The PDK used here is IHP SG13G2 with a modified .lib file: the timing, capacitance and power values were changed, while the .lef, .gds and wire RC files are unchanged. All results below are for the modified .lib, and differ from what the original PDK gives.

File: config.mk
export PLATFORM = ihp-sg13g2
export DESIGN_NAME = demux1_4_reg_flat
export DESIGN_NICKNAME = d
export VERILOG_FILES = /design/src/rtl/demux1_4_reg_if.sv /design/src/rtl/demux1_4_reg.sv /design/src/flat_wrapper.sv
export SDC_FILE = /design/constraint.sdc
export NUM_CORES = 1
export LEC_CHECK = 0
export ABC_CLOCK_PERIOD_IN_PS = 2690
export BUFFER_PORTS_ARGS = -buffer_cell sg13g2_buf_2
export CAP_MARGIN = 40
export CORE_UTILIZATION = 54
export DETAILED_ROUTE_END_ITERATION = 16
export GPL_TIMING_DRIVEN = 0
export LIB_FILES = /design/modified/sg13g2_stdcell_typ_1p20V_25C.lib
export PLACE_DENSITY = 0.95
export SYNTH_ARGS = -nofsm -noshare
export SYNTH_HDL_FRONTEND = slang
export SYNTH_SLANG_ARGS = --single-unit
File: constraint.sdc
create_clock -name Clk -period 2.69 [get_ports Clk]
set_input_delay 0.269 -clock Clk [delete_from_list [all_inputs] [get_ports Clk]]
set_output_delay 0.269 -clock Clk [all_outputs]
set_load 0.005 [all_outputs]
File: src/rtl/demux1_4_reg_if.sv
// ----------------------------------------------------------------------------
// demux1_4_reg_if
// Bundles the producer-side handshake and the four consumer-side channels of
// demux1_4_reg.
//   slave  modport : the demultiplexer (takes Din/Control/In_Valid/Ready_*,
//                    drives In_Ready/Out_*/Valid_*/Count_*)
//   master modport : the surrounding logic (producer + four consumers)
// Optional feature macro: DEMUX_STATS_EN adds the Count_* drain counters.
// ----------------------------------------------------------------------------
interface demux1_4_reg_if #(
    parameter int Demux_Width = 8
);
    logic [Demux_Width-1:0] Din;
    logic [1:0]             Control;
    logic                   In_Valid;
    logic                   In_Ready;

    logic [Demux_Width-1:0] Out_A, Out_B, Out_C, Out_D;
    logic                   Valid_A, Valid_B, Valid_C, Valid_D;
    logic                   Ready_A, Ready_B, Ready_C, Ready_D;

`ifdef DEMUX_STATS_EN
    logic [15:0]            Count_A, Count_B, Count_C, Count_D;

    modport slave (
        input  Din, Control, In_Valid, Ready_A, Ready_B, Ready_C, Ready_D,
        output In_Ready, Out_A, Out_B, Out_C, Out_D,
        output Valid_A, Valid_B, Valid_C, Valid_D,
        output Count_A, Count_B, Count_C, Count_D
    );

    modport master (
        output Din, Control, In_Valid, Ready_A, Ready_B, Ready_C, Ready_D,
        input  In_Ready, Out_A, Out_B, Out_C, Out_D,
        input  Valid_A, Valid_B, Valid_C, Valid_D,
        input  Count_A, Count_B, Count_C, Count_D
    );
`else
    modport slave (
        input  Din, Control, In_Valid, Ready_A, Ready_B, Ready_C, Ready_D,
        output In_Ready, Out_A, Out_B, Out_C, Out_D,
        output Valid_A, Valid_B, Valid_C, Valid_D
    );

    modport master (
        output Din, Control, In_Valid, Ready_A, Ready_B, Ready_C, Ready_D,
        input  In_Ready, Out_A, Out_B, Out_C, Out_D,
        input  Valid_A, Valid_B, Valid_C, Valid_D
    );
`endif

endinterface

File: src/rtl/demux1_4_reg.sv
// ----------------------------------------------------------------------------
// demux1_4_reg
// Registered 1-to-4 demultiplexer. One word per cycle from a single producer
// is steered by Control (0->A, 1->B, 2->C, 3->D) into a single-entry output
// register per channel; each channel drains to its own consumer with a
// valid/ready handshake.
//   Clk   : rising-edge clock
//   Reset : asynchronous, active-high reset
//   bus   : demux1_4_reg_if.slave (Din, Control, In_Valid, In_Ready,
//           Out_*/Valid_*/Ready_* per channel, Count_* with stats)
// Optional feature macro: DEMUX_STATS_EN adds a 16-bit wrapping drained-word
// counter per channel.
// ----------------------------------------------------------------------------
module demux1_4_reg #(
    parameter int Demux_Width = 8
) (
    input  logic            Clk,
    input  logic            Reset,
    demux1_4_reg_if.slave   bus
);

    logic [Demux_Width-1:0] data_q [4];
    logic [3:0]             full_q;
    logic [3:0]             ready;
    logic [3:0]             sel;
    logic [3:0]             load;
    logic [3:0]             drain;
    logic                   in_ready;

    always_comb begin
        ready = {bus.Ready_D, bus.Ready_C, bus.Ready_B, bus.Ready_A};
        sel = '0;
        sel[bus.Control] = 1'b1;
    end

    // Selected channel can take a word if empty or draining this same edge.
    assign in_ready = !full_q[bus.Control] || ready[bus.Control];
    assign load     = sel & {4{bus.In_Valid & in_ready}};
    assign drain    = full_q & ready;

    always_ff @(posedge Clk or posedge Reset) begin
        if (Reset) begin
            full_q <= '0;
            for (int unsigned k = 0; k < 4; k++) begin
                data_q[k] <= '0;
            end
        end else begin
            for (int unsigned k = 0; k < 4; k++) begin
                if (load[k]) begin
                    data_q[k] <= bus.Din;
                end
                // A load on the draining edge keeps the channel full.
                full_q[k] <= load[k] | (full_q[k] & ~drain[k]);
            end
        end
    end

    assign bus.In_Ready = in_ready;
    assign bus.Out_A    = data_q[0];
    assign bus.Out_B    = data_q[1];
    assign bus.Out_C    = data_q[2];
    assign bus.Out_D    = data_q[3];
    assign bus.Valid_A  = full_q[0];
    assign bus.Valid_B  = full_q[1];
    assign bus.Valid_C  = full_q[2];
    assign bus.Valid_D  = full_q[3];

`ifdef DEMUX_STATS_EN
    logic [15:0] count_q [4];

    always_ff @(posedge Clk or posedge Reset) begin
        if (Reset) begin
            for (int unsigned k = 0; k < 4; k++) begin
                count_q[k] <= '0;
            end
        end else begin
            for (int unsigned k = 0; k < 4; k++) begin
                if (drain[k]) begin
                    count_q[k] <= count_q[k] + 16'd1;
                end
            end
        end
    end

    assign bus.Count_A = count_q[0];
    assign bus.Count_B = count_q[1];
    assign bus.Count_C = count_q[2];
    assign bus.Count_D = count_q[3];
`endif

endmodule

File: src/flat_wrapper.sv
// flat-port wrapper written by rule: the top's interface ports become plain ports
module demux1_4_reg_flat 
#(
    parameter int Demux_Width = 8
)
  (Clk, Reset, bus_Din, bus_Control, bus_In_Valid, bus_Ready_A, bus_Ready_B, bus_Ready_C, bus_Ready_D, bus_In_Ready, bus_Out_A, bus_Out_B, bus_Out_C, bus_Out_D, bus_Valid_A, bus_Valid_B, bus_Valid_C, bus_Valid_D);
  demux1_4_reg_if #(.Demux_Width(Demux_Width)) bus_i ();
  input  logic Clk;
  input  logic Reset;
  input wire logic [$bits(bus_i.Din)-1:0] bus_Din;
  input wire logic [$bits(bus_i.Control)-1:0] bus_Control;
  input wire logic [$bits(bus_i.In_Valid)-1:0] bus_In_Valid;
  input wire logic [$bits(bus_i.Ready_A)-1:0] bus_Ready_A;
  input wire logic [$bits(bus_i.Ready_B)-1:0] bus_Ready_B;
  input wire logic [$bits(bus_i.Ready_C)-1:0] bus_Ready_C;
  input wire logic [$bits(bus_i.Ready_D)-1:0] bus_Ready_D;
  output wire logic [$bits(bus_i.In_Ready)-1:0] bus_In_Ready;
  output wire logic [$bits(bus_i.Out_A)-1:0] bus_Out_A;
  output wire logic [$bits(bus_i.Out_B)-1:0] bus_Out_B;
  output wire logic [$bits(bus_i.Out_C)-1:0] bus_Out_C;
  output wire logic [$bits(bus_i.Out_D)-1:0] bus_Out_D;
  output wire logic [$bits(bus_i.Valid_A)-1:0] bus_Valid_A;
  output wire logic [$bits(bus_i.Valid_B)-1:0] bus_Valid_B;
  output wire logic [$bits(bus_i.Valid_C)-1:0] bus_Valid_C;
  output wire logic [$bits(bus_i.Valid_D)-1:0] bus_Valid_D;
  assign bus_i.Din = bus_Din;
  assign bus_i.Control = bus_Control;
  assign bus_i.In_Valid = bus_In_Valid;
  assign bus_i.Ready_A = bus_Ready_A;
  assign bus_i.Ready_B = bus_Ready_B;
  assign bus_i.Ready_C = bus_Ready_C;
  assign bus_i.Ready_D = bus_Ready_D;
  assign bus_In_Ready = bus_i.In_Ready;
  assign bus_Out_A = bus_i.Out_A;
  assign bus_Out_B = bus_i.Out_B;
  assign bus_Out_C = bus_i.Out_C;
  assign bus_Out_D = bus_i.Out_D;
  assign bus_Valid_A = bus_i.Valid_A;
  assign bus_Valid_B = bus_i.Valid_B;
  assign bus_Valid_C = bus_i.Valid_C;
  assign bus_Valid_D = bus_i.Valid_D;
  demux1_4_reg #(.Demux_Width(Demux_Width)) u_core (.Clk(Clk), .Reset(Reset), .bus(bus_i));
endmodule
File: ihp-sg13g2_excerpts/config.mk
# Excerpt of ihp-sg13g2/config.mk
# The design's config.mk overrides what is set with ?=.
export DONT_USE_CELLS += \
sg13g2_lgcp_1 \
sg13g2_sighold \
sg13g2_slgcp_1 \
sg13g2_dfrbp_2
export IO_PLACER_V ?= Metal2
export IO_PLACER_H ?= Metal3
export MIN_ROUTING_LAYER    ?= Metal2
export MAX_ROUTING_LAYER    ?= Metal5
File: ihp-sg13g2_excerpts/tech.lef
# Excerpt of ihp-sg13g2/lef/sg13g2_tech.lef
LAYER Metal2
  TYPE ROUTING ;
  DIRECTION VERTICAL ;
  PITCH 0.48 ;
  WIDTH 0.20 ;
END Metal2
LAYER Metal3
  TYPE ROUTING ;
  DIRECTION HORIZONTAL ;
  PITCH 0.42 ;
  WIDTH 0.20 ;
END Metal3
LAYER Metal4
  TYPE ROUTING ;
  DIRECTION VERTICAL ;
  PITCH 0.48 ;
  WIDTH 0.20 ;
END Metal4
LAYER Metal5
  TYPE ROUTING ;
  DIRECTION HORIZONTAL ;
  PITCH 0.42 ;
  WIDTH 0.20 ;
END Metal5
# Excerpt of ihp-sg13g2/lef/sg13g2_stdcell.lef
SITE CoreSite
  CLASS CORE ;
  SIZE 0.48 BY 3.78 ;
END CoreSite
File: ihp-sg13g2_excerpts/setRC.tcl
# Excerpt of ihp-sg13g2/setRC.tcl
# Resistance in kohm and capacitance in pF, per um of wire. Final timing uses extracted values instead.
set_layer_rc -layer Metal2 -resistance 2.53519E-03 -capacitance 1.69121E-04
set_layer_rc -layer Metal3 -resistance 1.54329E-03 -capacitance 1.82832E-04
set_layer_rc -layer Metal4 -resistance 6.31424E-04 -capacitance 1.66454E-04
set_layer_rc -layer Metal5 -resistance 6.84051E-04 -capacitance 8.57431E-05
set_wire_rc -signal -resistance 2.07259E-03 -capacitance 1.73072E-04
set_wire_rc -clock -resistance 2.48603E-03 -capacitance 1.44812E-04
File: ihp-sg13g2_excerpts/modified/cells.lib
/* modified .lib: these are not the original PDK's values */
/* Excerpt of the modified library that the flow read. Cells: for some kinds of gate, the type with
   the most total area after synthesis of the first run. It also covers part of the worst setup path
   after synthesis of the first run. Delay tables are given for some arcs of that path, cut to the
   rows and columns near its slews and loads. Where several tables fit an arc's edges, the slowest
   sets its delay; tables that set no delay on this path are left out. The other tables are samples,
   cut to their first index points. Other cells, attributes and tables are omitted. */
/* /design/modified/sg13g2_stdcell_typ_1p20V_25C.lib (modified) */
library (sg13g2_stdcell_typ_1p20V_25C) {
  delay_model : table_lookup;
  capacitive_load_unit (1,pf);
  leakage_power_unit : "1pW";
  time_unit : "1ns";
  voltage_unit : "1V";
  nom_voltage : 1.2;
  power_lut_template (POWER_7x7ds1) {
    variable_1 : input_transition_time;
    variable_2 : total_output_net_capacitance;
  }
  lu_table_template (TIMING_DELAY_7x7ds1) {
    variable_1 : input_net_transition;
    variable_2 : total_output_net_capacitance;
  }
  power_lut_template (passive_POWER_7x1ds1) {
    variable_1 : input_transition_time;
  }
  cell (sg13g2_and3_2) {
    area : 12.7008;
    pin (X) {
      direction : "output";
      function : "(A*B*C)";
      timing () {
        related_pin : "C";
        timing_sense : positive_unate;
        timing_type : combinational;
        cell_rise (TIMING_DELAY_7x7ds1) {
          index_1 ("0.0186, 0.0966, 0.174");
          index_2 ("0.001, 0.0468");
          values ( \
            "0.11751, 0.201086", \
            "0.145731, 0.229567", \
            "0.167241, 0.252245" \
          );
        }
      }
    }
    pin (A) {
      direction : "input";
      capacitance : 0.00337189;
    }
    pin (B) {
      direction : "input";
      capacitance : 0.00333163;
    }
    pin (C) {
      direction : "input";
      capacitance : 0.00333675;
    }
  }
  cell (sg13g2_and4_1) {
    area : 14.5152;
    cell_leakage_power : 127.604;
    pin (X) {
      direction : "output";
      function : "(A*B*C*D)";
    }
    pin (A) {
      direction : "input";
      capacitance : 0.0031281;
    }
    pin (B) {
      direction : "input";
      capacitance : 0.00329444;
    }
    pin (C) {
      direction : "input";
      capacitance : 0.00328837;
    }
    pin (D) {
      direction : "input";
      capacitance : 0.00329888;
    }
  }
  cell (sg13g2_buf_8) {
    area : 23.5872;
    cell_leakage_power : 568.006;
    pin (X) {
      direction : "output";
      function : "A";
      timing () {
        related_pin : "A";
        timing_sense : positive_unate;
        timing_type : combinational;
        cell_rise (TIMING_DELAY_7x7ds1) {
          index_1 ("0.0186, 0.0966, 0.174");
          index_2 ("0.001, 0.1872");
          values ( \
            "0.0860404, 0.198215", \
            "0.144265, 0.25825", \
            "0.182145, 0.299154" \
          );
        }
      }
      internal_power () {
        related_pin : "A";
        rise_power (POWER_7x7ds1) {
          index_1 ("0.0186, 0.0966, 0.174");
          index_2 ("0.001, 0.1872");
          values ( \
            "0.0343226, 0.038248", \
            "0.0336465, 0.0363627", \
            "0.034069, 0.0357942" \
          );
        }
      }
    }
    pin (A) {
      direction : "input";
      capacitance : 0.00967933;
    }
  }
  cell (sg13g2_dfrbpq_1) {
    area : 48.9888;
    cell_leakage_power : 454.359;
    pin (Q) {
      direction : "output";
      function : "IQ";
      timing () {
        related_pin : "CLK";
        timing_sense : non_unate;
        timing_type : rising_edge;
        cell_rise (TIMING_DELAY_7x7ds1) {
          index_1 ("0.0186, 0.0966");
          index_2 ("0.001, 0.0234");
          values ( \
            "0.167254, 0.237065", \
            "0.207455, 0.277881" \
          );
        }
      }
    }
    pin (CLK) {
      direction : "input";
      capacitance : 0.00337901;
      internal_power () {
        rise_power (passive_POWER_7x1ds1) {
          index_1 ("0.0186, 0.0966");
          values ( \
            "0.0162388, 0.0156709" \
          );
        }
      }
    }
    pin (D) {
      direction : "input";
      capacitance : 0.00173194;
    }
    pin (RESET_B) {
      direction : "input";
      capacitance : 0.00620573;
    }
    ff (IQ,IQN) {
      clear : "RESET_B'";
      clocked_on : "CLK";
      next_state : "D";
    }
  }
  cell (sg13g2_inv_4) {
    area : 10.8864;
    cell_leakage_power : 226.701;
    pin (Y) {
      direction : "output";
      function : "!(A)";
      timing () {
        related_pin : "A";
        timing_sense : negative_unate;
        timing_type : combinational;
        cell_rise (TIMING_DELAY_7x7ds1) {
          index_1 ("0.0186, 0.0966");
          index_2 ("0.001, 0.0936, 0.156");
          values ( \
            "0.0289083, 0.146029, 0.221122", \
            "0.0537442, 0.219406, 0.297404" \
          );
        }
      }
    }
    pin (A) {
      direction : "input";
      capacitance : 0.0123432;
    }
  }
  cell (sg13g2_mux2_1) {
    area : 18.144;
    cell_leakage_power : 194.608;
    pin (X) {
      direction : "output";
      function : "(!S*A0)+(S*A1)";
      timing () {
        related_pin : "S";
        timing_sense : negative_unate;
        timing_type : combinational;
        when : "(A0 * !A1)";
        cell_fall (TIMING_DELAY_7x7ds1) {
          index_1 ("0.0186, 0.0966");
          index_2 ("0.001, 0.0234");
          values ( \
            "0.203752, 0.300885", \
            "0.252828, 0.349856" \
          );
        }
      }
      internal_power () {
        related_pin : "S";
        rise_power (POWER_7x7ds1) {
          index_1 ("0.0186, 0.0966, 0.174");
          index_2 ("0.001, 0.0234");
          values ( \
            "0.0126167, 0.0131457", \
            "0.0124897, 0.012992", \
            "0.0124464, 0.0128502" \
          );
        }
      }
    }
    pin (A0) {
      direction : "input";
      capacitance : 0.00294738;
    }
    pin (A1) {
      direction : "input";
      capacitance : 0.00305769;
    }
    pin (S) {
      direction : "input";
      capacitance : 0.00535333;
    }
  }
  cell (sg13g2_nand2b_1) {
    area : 9.072;
    cell_leakage_power : 92.605;
    pin (Y) {
      direction : "output";
      function : "!(!A_N*B)";
      timing () {
        related_pin : "A_N";
        timing_sense : positive_unate;
        timing_type : combinational;
        cell_rise (TIMING_DELAY_7x7ds1) {
          index_1 ("0.0186, 0.0966, 0.174");
          index_2 ("0.001, 0.0234");
          values ( \
            "0.0604243, 0.136373", \
            "0.0991117, 0.175723", \
            "0.123511, 0.200823" \
          );
        }
      }
    }
    pin (A_N) {
      direction : "input";
      capacitance : 0.00233187;
    }
    pin (B) {
      direction : "input";
      capacitance : 0.00314638;
    }
  }
  cell (sg13g2_nor2b_2) {
    area : 12.7008;
    cell_leakage_power : 168.654;
    pin (Y) {
      direction : "output";
      function : "!(A+!B_N)";
      timing () {
        related_pin : "B_N";
        timing_sense : positive_unate;
        timing_type : combinational;
        cell_rise (TIMING_DELAY_7x7ds1) {
          index_1 ("0.0186, 0.0966, 0.174");
          index_2 ("0.001, 0.0468");
          values ( \
            "0.104481, 0.284596", \
            "0.155057, 0.335329", \
            "0.188634, 0.369961" \
          );
        }
      }
    }
    pin (A) {
      direction : "input";
      capacitance : 0.00544478;
    }
    pin (B_N) {
      direction : "input";
      capacitance : 0.00257325;
    }
  }
  cell (sg13g2_o21ai_1) {
    area : 9.072;
    cell_leakage_power : 195.026;
    pin (Y) {
      direction : "output";
      function : "!((A1+A2)*B1)";
      timing () {
        related_pin : "A1";
        timing_sense : negative_unate;
        timing_type : combinational;
        cell_rise (TIMING_DELAY_7x7ds1) {
          index_1 ("0.0186, 0.0966");
          index_2 ("0.001, 0.0234, 0.039");
          values ( \
            "0.113631, 0.380166, 0.562673", \
            "0.162092, 0.435254, 0.618242" \
          );
        }
      }
    }
    pin (A1) {
      direction : "input";
      capacitance : 0.00306811;
    }
    pin (A2) {
      direction : "input";
      capacitance : 0.00303995;
    }
    pin (B1) {
      direction : "input";
      capacitance : 0.00292076;
    }
  }
}
The following results are with the modified .lib, not the original.
; ---- Cells and area after synthesis of the first run, for the excerpt's cell types
[synth_cell_usage]
columns = lib_cell, count, area_um2
row1 = dfrbpq_1, 36, 1763.6
row2 = mux2_1, 32, 580.6
row3 = buf_8, 4, 94.3
row4 = nand2b_1, 4, 36.3
row5 = and4_1, 2, 29.0
row6 = o21ai_1, 2, 18.1
row7 = and3_2, 1, 12.7
row8 = nor2b_2, 1, 12.7
row9 = inv_4, 1, 10.9
row10 = types not in the excerpt (5), 8, 94.3
row11 = all cells, 91, 2652.7

; ---- Worst setup path after synthesis of the first run, arc by arc
; OpenSTA, ideal clock, no wires.
[synth_path_start]
kind = input to register
port_arrival_ns = 0.2690
[synth_arcs]
columns = lib_cell, arc, edge_in_out, in_slew_ns, fanout, load_pF, cell_delay_ns, t_out_ns
row1 = nor2b_2, B_N->Y, rise->rise, 0.0000, 4, 0.0132, 0.1406, 0.4096
row2 = and3_2, C->X, rise->rise, 0.0964, 1, 0.0098, 0.1619, 0.5714
row3 = buf_8, A->X, rise->rise, 0.0444, 8, 0.0432, 0.1309, 0.7023
row4 = mux2_1, S->X, rise->fall, 0.0552, 1, 0.0017, 0.2300, 0.9323
[synth_capture]
t_arrival_ns = 0.9323
t_required_ns = 2.5536
slack_ns = 1.6214

The following results are with the modified .lib, not the original.
==> results of run 1 <==
-- routing by layer --
metal / vias up / part of all wire
Metal5: - / 0
Metal4: 0 / 0.0072
Metal3: 6 / 0.48
Metal2: 404 / 0.52
Metal1: 491 / -
-- sequential cells by signal, indices dropped and copies added, names as in the netlist --
register          cells
u_core.bus.Out_A      8
u_core.bus.Out_B      8
u_core.bus.Out_C      8
u_core.bus.Out_D      8
u_core.full_q         4
-- stage by stage --
step | total power (uW) | std cells | util | hold slack (ns) | instance area [um^2]
after floorplan | 1390 | 91 | - | 0.337 | 2650
after global placement | 1490 | 144 | 0.662 | 0.352 | 3130
after detailed placement | 1500 | 149 | 0.669 | 0.381 | 3170
after CTS | 1740 | 162 | 0.702 | 0.170 | 3320
after global routing | 1780 | 162 | 0.702 | 0.166 | 3320
final | 1730 | 162 | 0.702 | 0.190 | 3320
-- layout by cell type (no fill, tap or decap), types with 2 or more instances in the layout --
cell / synthesis / final
o21ai_1: 2 / 2
buf_8: 4 / 4
dfrbpq_1: 36 / 36
buf_1: 0 / 5
nand2b_1: 4 / 4
inv_1: 1 / 5
buf_4: 0 / 9
and4_1: 2 / 2
nand2_1: 4 / 4
mux2_1: 32 / 32
buf_2: 0 / 53
-- synth_stat cells --
library cell / count / area share
and3_1: 1 / 0.0048
and3_2: 1 / 0.0048
and4_1: 2 / 0.011
buf_8: 4 / 0.036
dfrbpq_1: 36 / 0.66
inv_1: 1 / 0.0021
inv_4: 1 / 0.0041
mux2_1: 32 / 0.22
mux4_1: 1 / 0.014
nand2_1: 4 / 0.011
nand2b_1: 4 / 0.014
nand3_1: 1 / 0.0034
nor2b_2: 1 / 0.0048
o21ai_1: 2 / 0.0068
-- final timing paths --
kind | start | end | slack [ns] | cells after the start
max | u_core.full_q[0]$_DFF_PP0_ | bus_In_Ready | 1.21 | 3
min | bus_Ready_C | u_core.full_q[2]$_DFF_PP0_ | 0.19 | 3
max reg2reg | u_core.full_q[1]$_DFF_PP0_ | u_core.bus.Out_B[6]$_DFFE_PP0P_ | 1.66 | 4
min reg2reg | u_core.bus.Out_D[2]$_DFFE_PP0P_ | u_core.bus.Out_D[2]$_DFFE_PP0P_ | 0.40 | 1
max in group asynchronous | Reset | u_core.bus.Out_B[6]$_DFFE_PP0P_ | 1.53 | 4
min in group asynchronous | Reset | u_core.bus.Out_D[7]$_DFFE_PP0P_ | 0.61 | 3
-- worst min-delay path, stage by stage --
cell	delay, ns
buf_2	0.08
nand2b_1	0.11
nand2_1	0.07
-- cell families after synthesis --
family | share of synthesized area
simple gates | 0.0534
mux | 0.233
flops | 0.665
compound gates | 0.00684
buf+inv | 0.0417
-- cell type report --
class                           count  area, um^2
Inverter                            2        16.3
Multi-Input combinational cell     49         778
Fill cell                         212        1410
Sequential cell                    36        1760
Clock buffer                        9         131
Timing Repair Buffer               58         517
Buffer                              4        94.3
Clock inverter                      4        21.8
-- power groups by stage --
stage          registers [uW]  clock network, uW  logic (uW)
2_1_floorplan            1290                  0        99.6
3_3_place_gp             1290                  0         200
3_5_place_dp             1290                  0         206
4_1_cts                  1270                260         207
5_1_grt                  1280                281         219
6_report                 1270                254         202
==> results.sh, run 1 <==
export IMPL_status="finished, final reports clean"
export IMPL_yosysUniqueCellTypes=14
export IMPL_worst_slew_pin_slew_ns=0.392
export IMPL_cts_clk_slew_worst_paths_ns=0.07
export IMPL_dr_wl_metal4_um=35
export IMPL_cts_max_level=3
export IMPL_grt_pass1_wl_um=7500
export IMPL_core_um2=4740
export IMPL_fp_dieW_um=105
export IMPL_hold_class="input port to flop"
export IMPL_cts_hold_buf=0
export IMPL_grt_max_degree=9
export IMPL_syn_num_nets=108
export IMPL_gr_usage_metal3=0.111
export IMPL_dr_total_vias=901
export IMPL_layout_drive_gt1_share=0.426
export IMPL_metal2_usage=0.160
export IMPL_critPathMaxFanout=4
export IMPL_finalClockSkew_ns=0.00924
export IMPL_p_sw_frac=0.138
export IMPL_grt_util_metal4=0
export IMPL_cpPeakStageDelay_ns=0.33
export IMPL_drtIter0Drc=47
export IMPL_antenna_found_initial=0
export IMPL_area_delta_synth_final_pct=25.2
export IMPL_yosys_warnings=1
export IMPL_grt_pass1_vias=1045
export IMPL_synth_cells=91
export IMPL_final_antenna_net_count=0
export IMPL_fin_crit_ns=1.48
export IMPL_nWellTaps=0
export IMPL_drv_fanout=0
export IMPL_boundaryPins=54
export IMPL_place_gp_congestion=0.511
export IMPL_critPathArrivalTime_ns=1.21
export IMPL_syn_area_per_cell_um2=29.2
export IMPL_p_int_uw=1490
export IMPL_drv_slew=0
export IMPL_num_rows=18
export IMPL_clock_fmax_mhz=675
export IMPL_cts_tree="done"
export IMPL_drv_cap=0
export IMPL_vias_per_cell=5.56
export IMPL_cts_buffer_depth=2
export IMPL_path_cells="nand2b_1, mux4_1, buf_2"
export IMPL_antennaDiodeCount=0
export IMPL_wl_per_cell_um=30.0
export IMPL_firstDrtPassIters=4
export IMPL_hold_viol=0
export IMPL_wl_metal2_um=2510
export IMPL_nNetsFinal=177
export IMPL_seq_power_share=0.736
export IMPL_dp_hpwl_um=3800
export IMPL_insertion_delay_ns=0.37
export IMPL_leakage_uw=0.0985
export IMPL_port_buffer_count=53
export IMPL_p_sw_uw=239
export IMPL_powerDensity_nw_per_um2=520
export IMPL_crit_family="multiplexers"
export IMPL_max_vdd_ir_drop_mv=2.87
export IMPL_initial_core_util=0.560
export IMPL_crit_slowest_cell="mux4_1"
export IMPL_grt_overflow_total=0
export IMPL_period_share=0.551
export IMPL_numCtsBuffers=9
export IMPL_tns_ns=0
export IMPL_totalWireLength_um=4870
export IMPL_slew_headroom=0.844
export IMPL_syn_area_um2=2650
export IMPL_grt_setup_unrepaired="false"
export IMPL_cts_setup_buffers=0
export IMPL_grt_usage=0.0664
export IMPL_ys_seq_area_frac=0.665
export IMPL_clkPwrFrac=0.147
export IMPL_path_class="flop to output port"
export IMPL_place_ws_ns=1.14
export IMPL_crit_required_ns=2.42
export IMPL_globalRoute_busiestLayer="Metal2"
export IMPL_cp_end_kind="output port"
export IMPL_comb_power_share=0.117
export IMPL_ctsResizeCount=0
export IMPL_cts_sinks=36
export IMPL_fp_dieH_um=105
export IMPL_setup_viol=0
export IMPL_clock_root_buffer="buf_4"
export IMPL_path_buf_inv=1
export IMPL_ys_ff_latch=36
export IMPL_die_area_um2=11000
export IMPL_wl_metal3_um=2320
export IMPL_worstSetupStartpointType="flop"
export IMPL_worst_slack_ns=1.21
export IMPL_drc=0
Note: power is estimated with default switching activity, not from simulation.
==> run 2, diff against run 1 <==
Settings changed: ABC_CLOCK_PERIOD_IN_PS 2690 to 1400, CORE_UTILIZATION 54 to 50, PLACE_DENSITY 0.95 to 0.9.
Clock period 2.69 ns to 1.4 ns, I/O delays scaled along.
The following results are with the modified .lib, not the original.
==> run 2 against run 1 <==
Sequential share of layout area fell by 0.69 points. Design area rose by 1.3%. Utilization down 1.9 points. Combinational power grew 96%. Die area is 5.3% higher. Critical path type unchanged.
==> results.sh, run 2 (same netlist as run 1, synthesis figures left out) <==
export IMPL_path_class="flop to output port"
export IMPL_nWellTaps=0
export IMPL_grt_pass1_wl_um=7800
export IMPL_fin_crit_ns=1.35
export IMPL_dr_total_vias=944
export IMPL_cts_buffer_depth=2
export IMPL_worstSetupStartpointType="flop"
export IMPL_powerDensity_nw_per_um2=993
export IMPL_slew_headroom=0.833
export IMPL_crit_required_ns=1.26
export IMPL_hold_viol=0
export IMPL_max_vdd_ir_drop_mv=4.71
export IMPL_cts_sinks=36
export IMPL_leakage_uw=0.110
export IMPL_clock_fmax_mhz=739
export IMPL_drv_fanout=0
export IMPL_grt_overflow_total=0
export IMPL_drtIter0Drc=45
export IMPL_antennaDiodeCount=0
export IMPL_port_buffer_count=53
export IMPL_period_share=0.967
export IMPL_final_common_cell="buf_2"
export IMPL_insertion_delay_ns=0.37
export IMPL_final_antenna_net_count=0
export IMPL_antenna_found_initial=0
export IMPL_wl_metal3_um=2480
export IMPL_cts_clk_slew_worst_paths_ns=0.07
export IMPL_setup_viol=0
export IMPL_boundaryPins=54
export IMPL_numCtsBuffers=9
export IMPL_cts_max_level=3
export IMPL_grt_max_degree=9
export IMPL_wl_per_cell_um=31.7
export IMPL_grt_pass1_vias=1040
export IMPL_worst_slew_pin_slew_ns=0.418
export IMPL_totalWireLength_um=5300
export IMPL_wl_metal2_um=2790
export IMPL_place_gp_congestion=0.546
export IMPL_fp_dieH_um=108
export IMPL_most_common_layout_cells="buf_2, dfrbpq_1, mux2_1, buf_1, buf_4"
export IMPL_dp_hpwl_um=4030
export IMPL_cts_tree="done"
export IMPL_drv_cap=0
export IMPL_dr_wl_metal4_um=34
export IMPL_area_delta_synth_final_pct=26.9
export IMPL_num_rows=18
export IMPL_clock_root_buffer="buf_4"
export IMPL_fin_cells=167
export IMPL_fp_dieW_um=108
export IMPL_die_area_um2=11600
export IMPL_critPathMaxFanout=3
export IMPL_vias_per_cell=5.65
export IMPL_reg2reg_slack_ns=0.25
export IMPL_finalClockSkew_ns=0.00503
export IMPL_initial_core_util=0.538
export IMPL_layout_drive_gt1_share=0.425
export IMPL_highest_layer="Metal4"
export IMPL_drv_slew=0
export IMPL_hold_slack_ns=0.0681
export IMPL_cp_end_kind="output port"
export IMPL_numPlacedInstances=150
export IMPL_tns_ns=0
export IMPL_hold_class="input port to flop"
export IMPL_status="finished, final reports clean"
export IMPL_core_um2=4930
export IMPL_drc=0
export IMPL_nNetsFinal=182
export IMPL_firstDrtPassIters=4
export IMPL_grt_usage=0.0658
export IMPL_critPathArrivalTime_ns=1.21
run 2: worst paths after layout:
kind,startpoint,cells after the start,end
setup / recovery,u_core.full_q[1]$_DFF_PP0_,3,bus_In_Ready
hold / removal,bus_Ready_A,3,u_core.full_q[0]$_DFF_PP0_
setup reg to reg,u_core.full_q[3]$_DFF_PP0_,5,u_core.bus.Out_D[0]$_DFFE_PP0P_
hold reg to reg,u_core.full_q[0]$_DFF_PP0_,2,u_core.full_q[0]$_DFF_PP0_
max in group asynchronous,Reset,4,u_core.bus.Out_D[0]$_DFFE_PP0P_
min in group asynchronous,Reset,3,u_core.bus.Out_D[3]$_DFFE_PP0P_
run 2: power by group:
| group | total [uW] | internal (uW) | switching, uW |
|---|---|---|---|
| Sequential | 2450 | 2380 | 71.8 |
| Combinational | 395 | 259 | 136 |
| Clock | 498 | 229 | 268 |
| Total | 3340 | 2870 | 477 |
run 2: stage by stage:
| stage | setup slack, ns | power, uW | instance area (um^2) | util |
|---|---|---|---|---|
| floorplan | 0.362 | 2660 | 2650 | - |
| global placement | 0.0944 | 2860 | 3140 | 0.636 |
| detailed placement | 0.143 | 2880 | 3180 | 0.645 |
| CTS | 0.0158 | 3360 | 3330 | 0.675 |
| global route | -0.0411 | 3440 | 3370 | 0.682 |
| finish | 0.0465 | 3340 | 3370 | 0.682 |
run 2: metal layers:
layer	vias up	track usage
Metal1	506	-
Metal2	433	0.163
Metal3	5	0.107
Metal4	0	0
Metal5	-	0
run 2: layout make-up:
class / instances / area, um^2
clock inverters: 4 / 21.8
repair buffers: 63 / 553
fillers: 222 / 1570
clock buffers: 9 / 131
inverters: 2 / 18.1
flip-flops and latches: 36 / 1760
multi-input cells: 49 / 784
plain buffers: 4 / 94.3
run 2: what timing repair did:
action                                  CTS  global route
hold buffers                              0             0
endpoints found under the setup margin    0             1
setup buffers                             0             4
resized for setup                         0             1
endpoints found under the hold margin     0             0
run 2: critical path, stage by stage (launching register included):
cell      delay (ns)
dfrbpq_1        0.22
nand2b_1        0.12
mux4_1          0.35
buf_2           0.16
==> run 3, diff against run 2 <==
Settings changed: ABC_AREA set to 1, CORE_UTILIZATION 50 to 52, REMOVE_ABC_BUFFERS set to 1.
The following results are with the modified .lib, not the original.
==> run 3 against run 2 <==
Combinational power rose by 19%. First-iteration DRC count is 71% higher. Clock skew is essentially flat.
==> results.sh, run 3 <==
export IMPL_status="finished, final reports clean"
export IMPL_grt_pass1_vias=1561
export IMPL_drv_cap=0
export IMPL_final_common_cell="buf_2"
export IMPL_initial_core_util=0.558
export IMPL_nWellTaps=0
export IMPL_insertion_delay_ns=0.39
export IMPL_clock_fmax_mhz=718
export IMPL_vias_per_cell=5.97
export IMPL_grt_max_degree=9
export IMPL_powerDensity_nw_per_um2=840
export IMPL_dr_total_vias=1605
export IMPL_cp_end_kind="flop"
export IMPL_dp_hpwl_um=5260
export IMPL_cts_tree="done"
export IMPL_hold_viol=0
export IMPL_path_cells="nand3_1, and2_1, nand2_2, nand2_2, buf_8, buf_16, nand3_1, buf_8, nand2_2, nand2_2"
export IMPL_leakage_uw=0.0994
export IMPL_fin_crit_ns=1.39
export IMPL_n_fill_cell=238
export IMPL_final_antenna_net_count=0
export IMPL_drc=0
export IMPL_ys_seq_area_frac=0.580
export IMPL_fp_dieH_um=111
export IMPL_fin_area_um2=4080
export IMPL_finalClockSkew_ns=0.00495
export IMPL_antenna_found_initial=0
export IMPL_path_class="flop to flop"
export IMPL_worst_slew_pin_slew_ns=0.441
export IMPL_reg2reg_slack_ns=0.007
export IMPL_layout_drive_gt1_share=0.439
export IMPL_drv_fanout=0
export IMPL_grt_overflow_total=0
export IMPL_num_rows=19
export IMPL_grt_usage=0.0816
export IMPL_setup_viol=0
export IMPL_ys_ff_latch=36
export IMPL_cts_clk_slew_worst_paths_ns=0.07
export IMPL_antennaDiodeCount=0
export IMPL_grt_setup_unrepaired="true"
export IMPL_firstDrtPassIters=4
export IMPL_critPathArrivalTime_ns=1.66
export IMPL_core_um2=5450
export IMPL_nNetsFinal=284
export IMPL_synth_cells=179
export IMPL_cts_sinks=36
export IMPL_clock_root_buffer="buf_4"
export IMPL_cpPeakStageDelay_ns=0.24
export IMPL_totalWireLength_um=7390
export IMPL_cpMostUsedCell="nand2_2"
export IMPL_worst_slack_ns=0.00656
export IMPL_syn_area_um2=3040
export IMPL_final_util=0.749
export IMPL_cts_max_level=3
export IMPL_drtIter0Drc=77
export IMPL_synth_main_ff_cell="dfrbpq_1"
export IMPL_synth_top_area_frac=0.580
export IMPL_drv_slew=0
export IMPL_crit_slowest_cell="buf_8"
export IMPL_cts_buffer_depth=2
export IMPL_boundaryPins=54
export IMPL_area_delta_synth_final_pct=34.2
export IMPL_critPathMaxFanout=8
export IMPL_hold_slack_ns=0.0240
export IMPL_slew_headroom=0.824
export IMPL_max_vdd_ir_drop_mv=7.82
export IMPL_yosysUniqueCellTypes=13
export IMPL_most_common_layout_cells="buf_2, nand2_2, nand2_1, dfrbpq_1, nand4_1"
export IMPL_numCtsBuffers=9
export IMPL_hold_class="input port to flop"
export IMPL_wl_per_cell_um=27.5
export IMPL_syn_area_per_cell_um2=17.0
export IMPL_port_buffer_count=53
export IMPL_yosys_warnings=1
export IMPL_dpl_instance_area_um2=3530
export IMPL_synth_area_leader_cell="dfrbpq_1"
export IMPL_place_gp_congestion=0.495
export IMPL_die_area_um2=12400
export IMPL_crit_required_ns=1.67
export IMPL_worstSetupStartpointType="flop"
export IMPL_synthTopCellsByArea="dfrbpq_1, nand2_1, nand4_1, buf_4, nand3_1"
export IMPL_synth_most_common_cell="nand2_1"
export IMPL_yosys_top_cells_count="nand2_1, dfrbpq_1, nand4_1, nand3_1, buf_4"
export IMPL_period_share=0.995
export IMPL_grt_pass1_wl_um=10600
export IMPL_place_ws_ns=-1.32
export IMPL_fp_dieW_um=111
-- run 3: cell count changes in the layout (fill, tap and decap cells not counted), moves of 9 or more --
cell	delta
nand4_1	+32
buf_1	+15
nand3_1	+9
nand2_2	+40
nand2_1	+30
mux2_1	-32
-- run 3: critical path: cells and delay by family, from the launching register on --
family	cells	cell delay, ns
flops	1	0.22
buf+inv	3	0.51
simple gates	7	0.54
-- run 3: cells by family after synthesis --
logic type,after synthesis,share of synthesized area
buffers and inverters,16,0.0639
flip-flops,36,0.580
AND/OR/NAND/NOR,127,0.356
-- run 3: area by class of cell --
type,count,area [um^2],area share
inverter,3,16.3,0.00400
timing repair buffer,90,922,0.226
clock buffer,9,131,0.0320
sequential,36,1770,0.434
clock inverter,4,21.8,0.00534
multi-input combinational,127,1220,0.299
-- run 3: timing repair --
item / 4_1_cts / 5_1_grt
pin swaps: 2 / 1
setup buffers: 7 / 4
hold buffers: 1 / 0
endpoints found under the hold margin: 1 / 0
resized for setup: 26 / 40
endpoints found under the setup margin: 37 / 35
-- run 3: path summary, 6_finish.rpt --
check | from | endpoint | cells after the start
setup / recovery | u_core.full_q[1]$_DFF_PP0_ | u_core.bus.Out_B[0]$_DFFE_PP0P_ | 10
hold / removal | bus_Ready_A | u_core.full_q[0]$_DFF_PP0_ | 3
setup reg to reg | u_core.full_q[1]$_DFF_PP0_ | u_core.bus.Out_B[0]$_DFFE_PP0P_ | 10
hold reg to reg | u_core.bus.Out_B[3]$_DFFE_PP0P_ | u_core.bus.Out_B[3]$_DFFE_PP0P_ | 2
max in group asynchronous | Reset | u_core.bus.Out_C[3]$_DFFE_PP0P_ | 5
min in group asynchronous | Reset | u_core.bus.Out_C[7]$_DFFE_PP0P_ | 3
-- run 3: power by group --
part	internal (uW)	switching, uW
clock	230	277
sequential	2370	78.4
combinational	252	220
total	2850	575
-- run 3: metal layers --
layer   track usage  wire length [um]
Metal5            0                 0
Metal3        0.118              2980
Metal2        0.217              4090
Metal4      0.00545               323
-- run 3: through the flow --
| stage | TNS, ns | cells | power, uW |
|---|---|---|---|
| global route | -2.87 | 269 | 3520 |
| detailed placement | -43.46 | 245 | 2860 |
| CTS | -0.00246 | 265 | 3360 |
| floorplan | -12.81 | 166 | 2620 |
| global placement | -50.34 | 219 | 2830 |
| finish | 0 | 269 | 3430 |
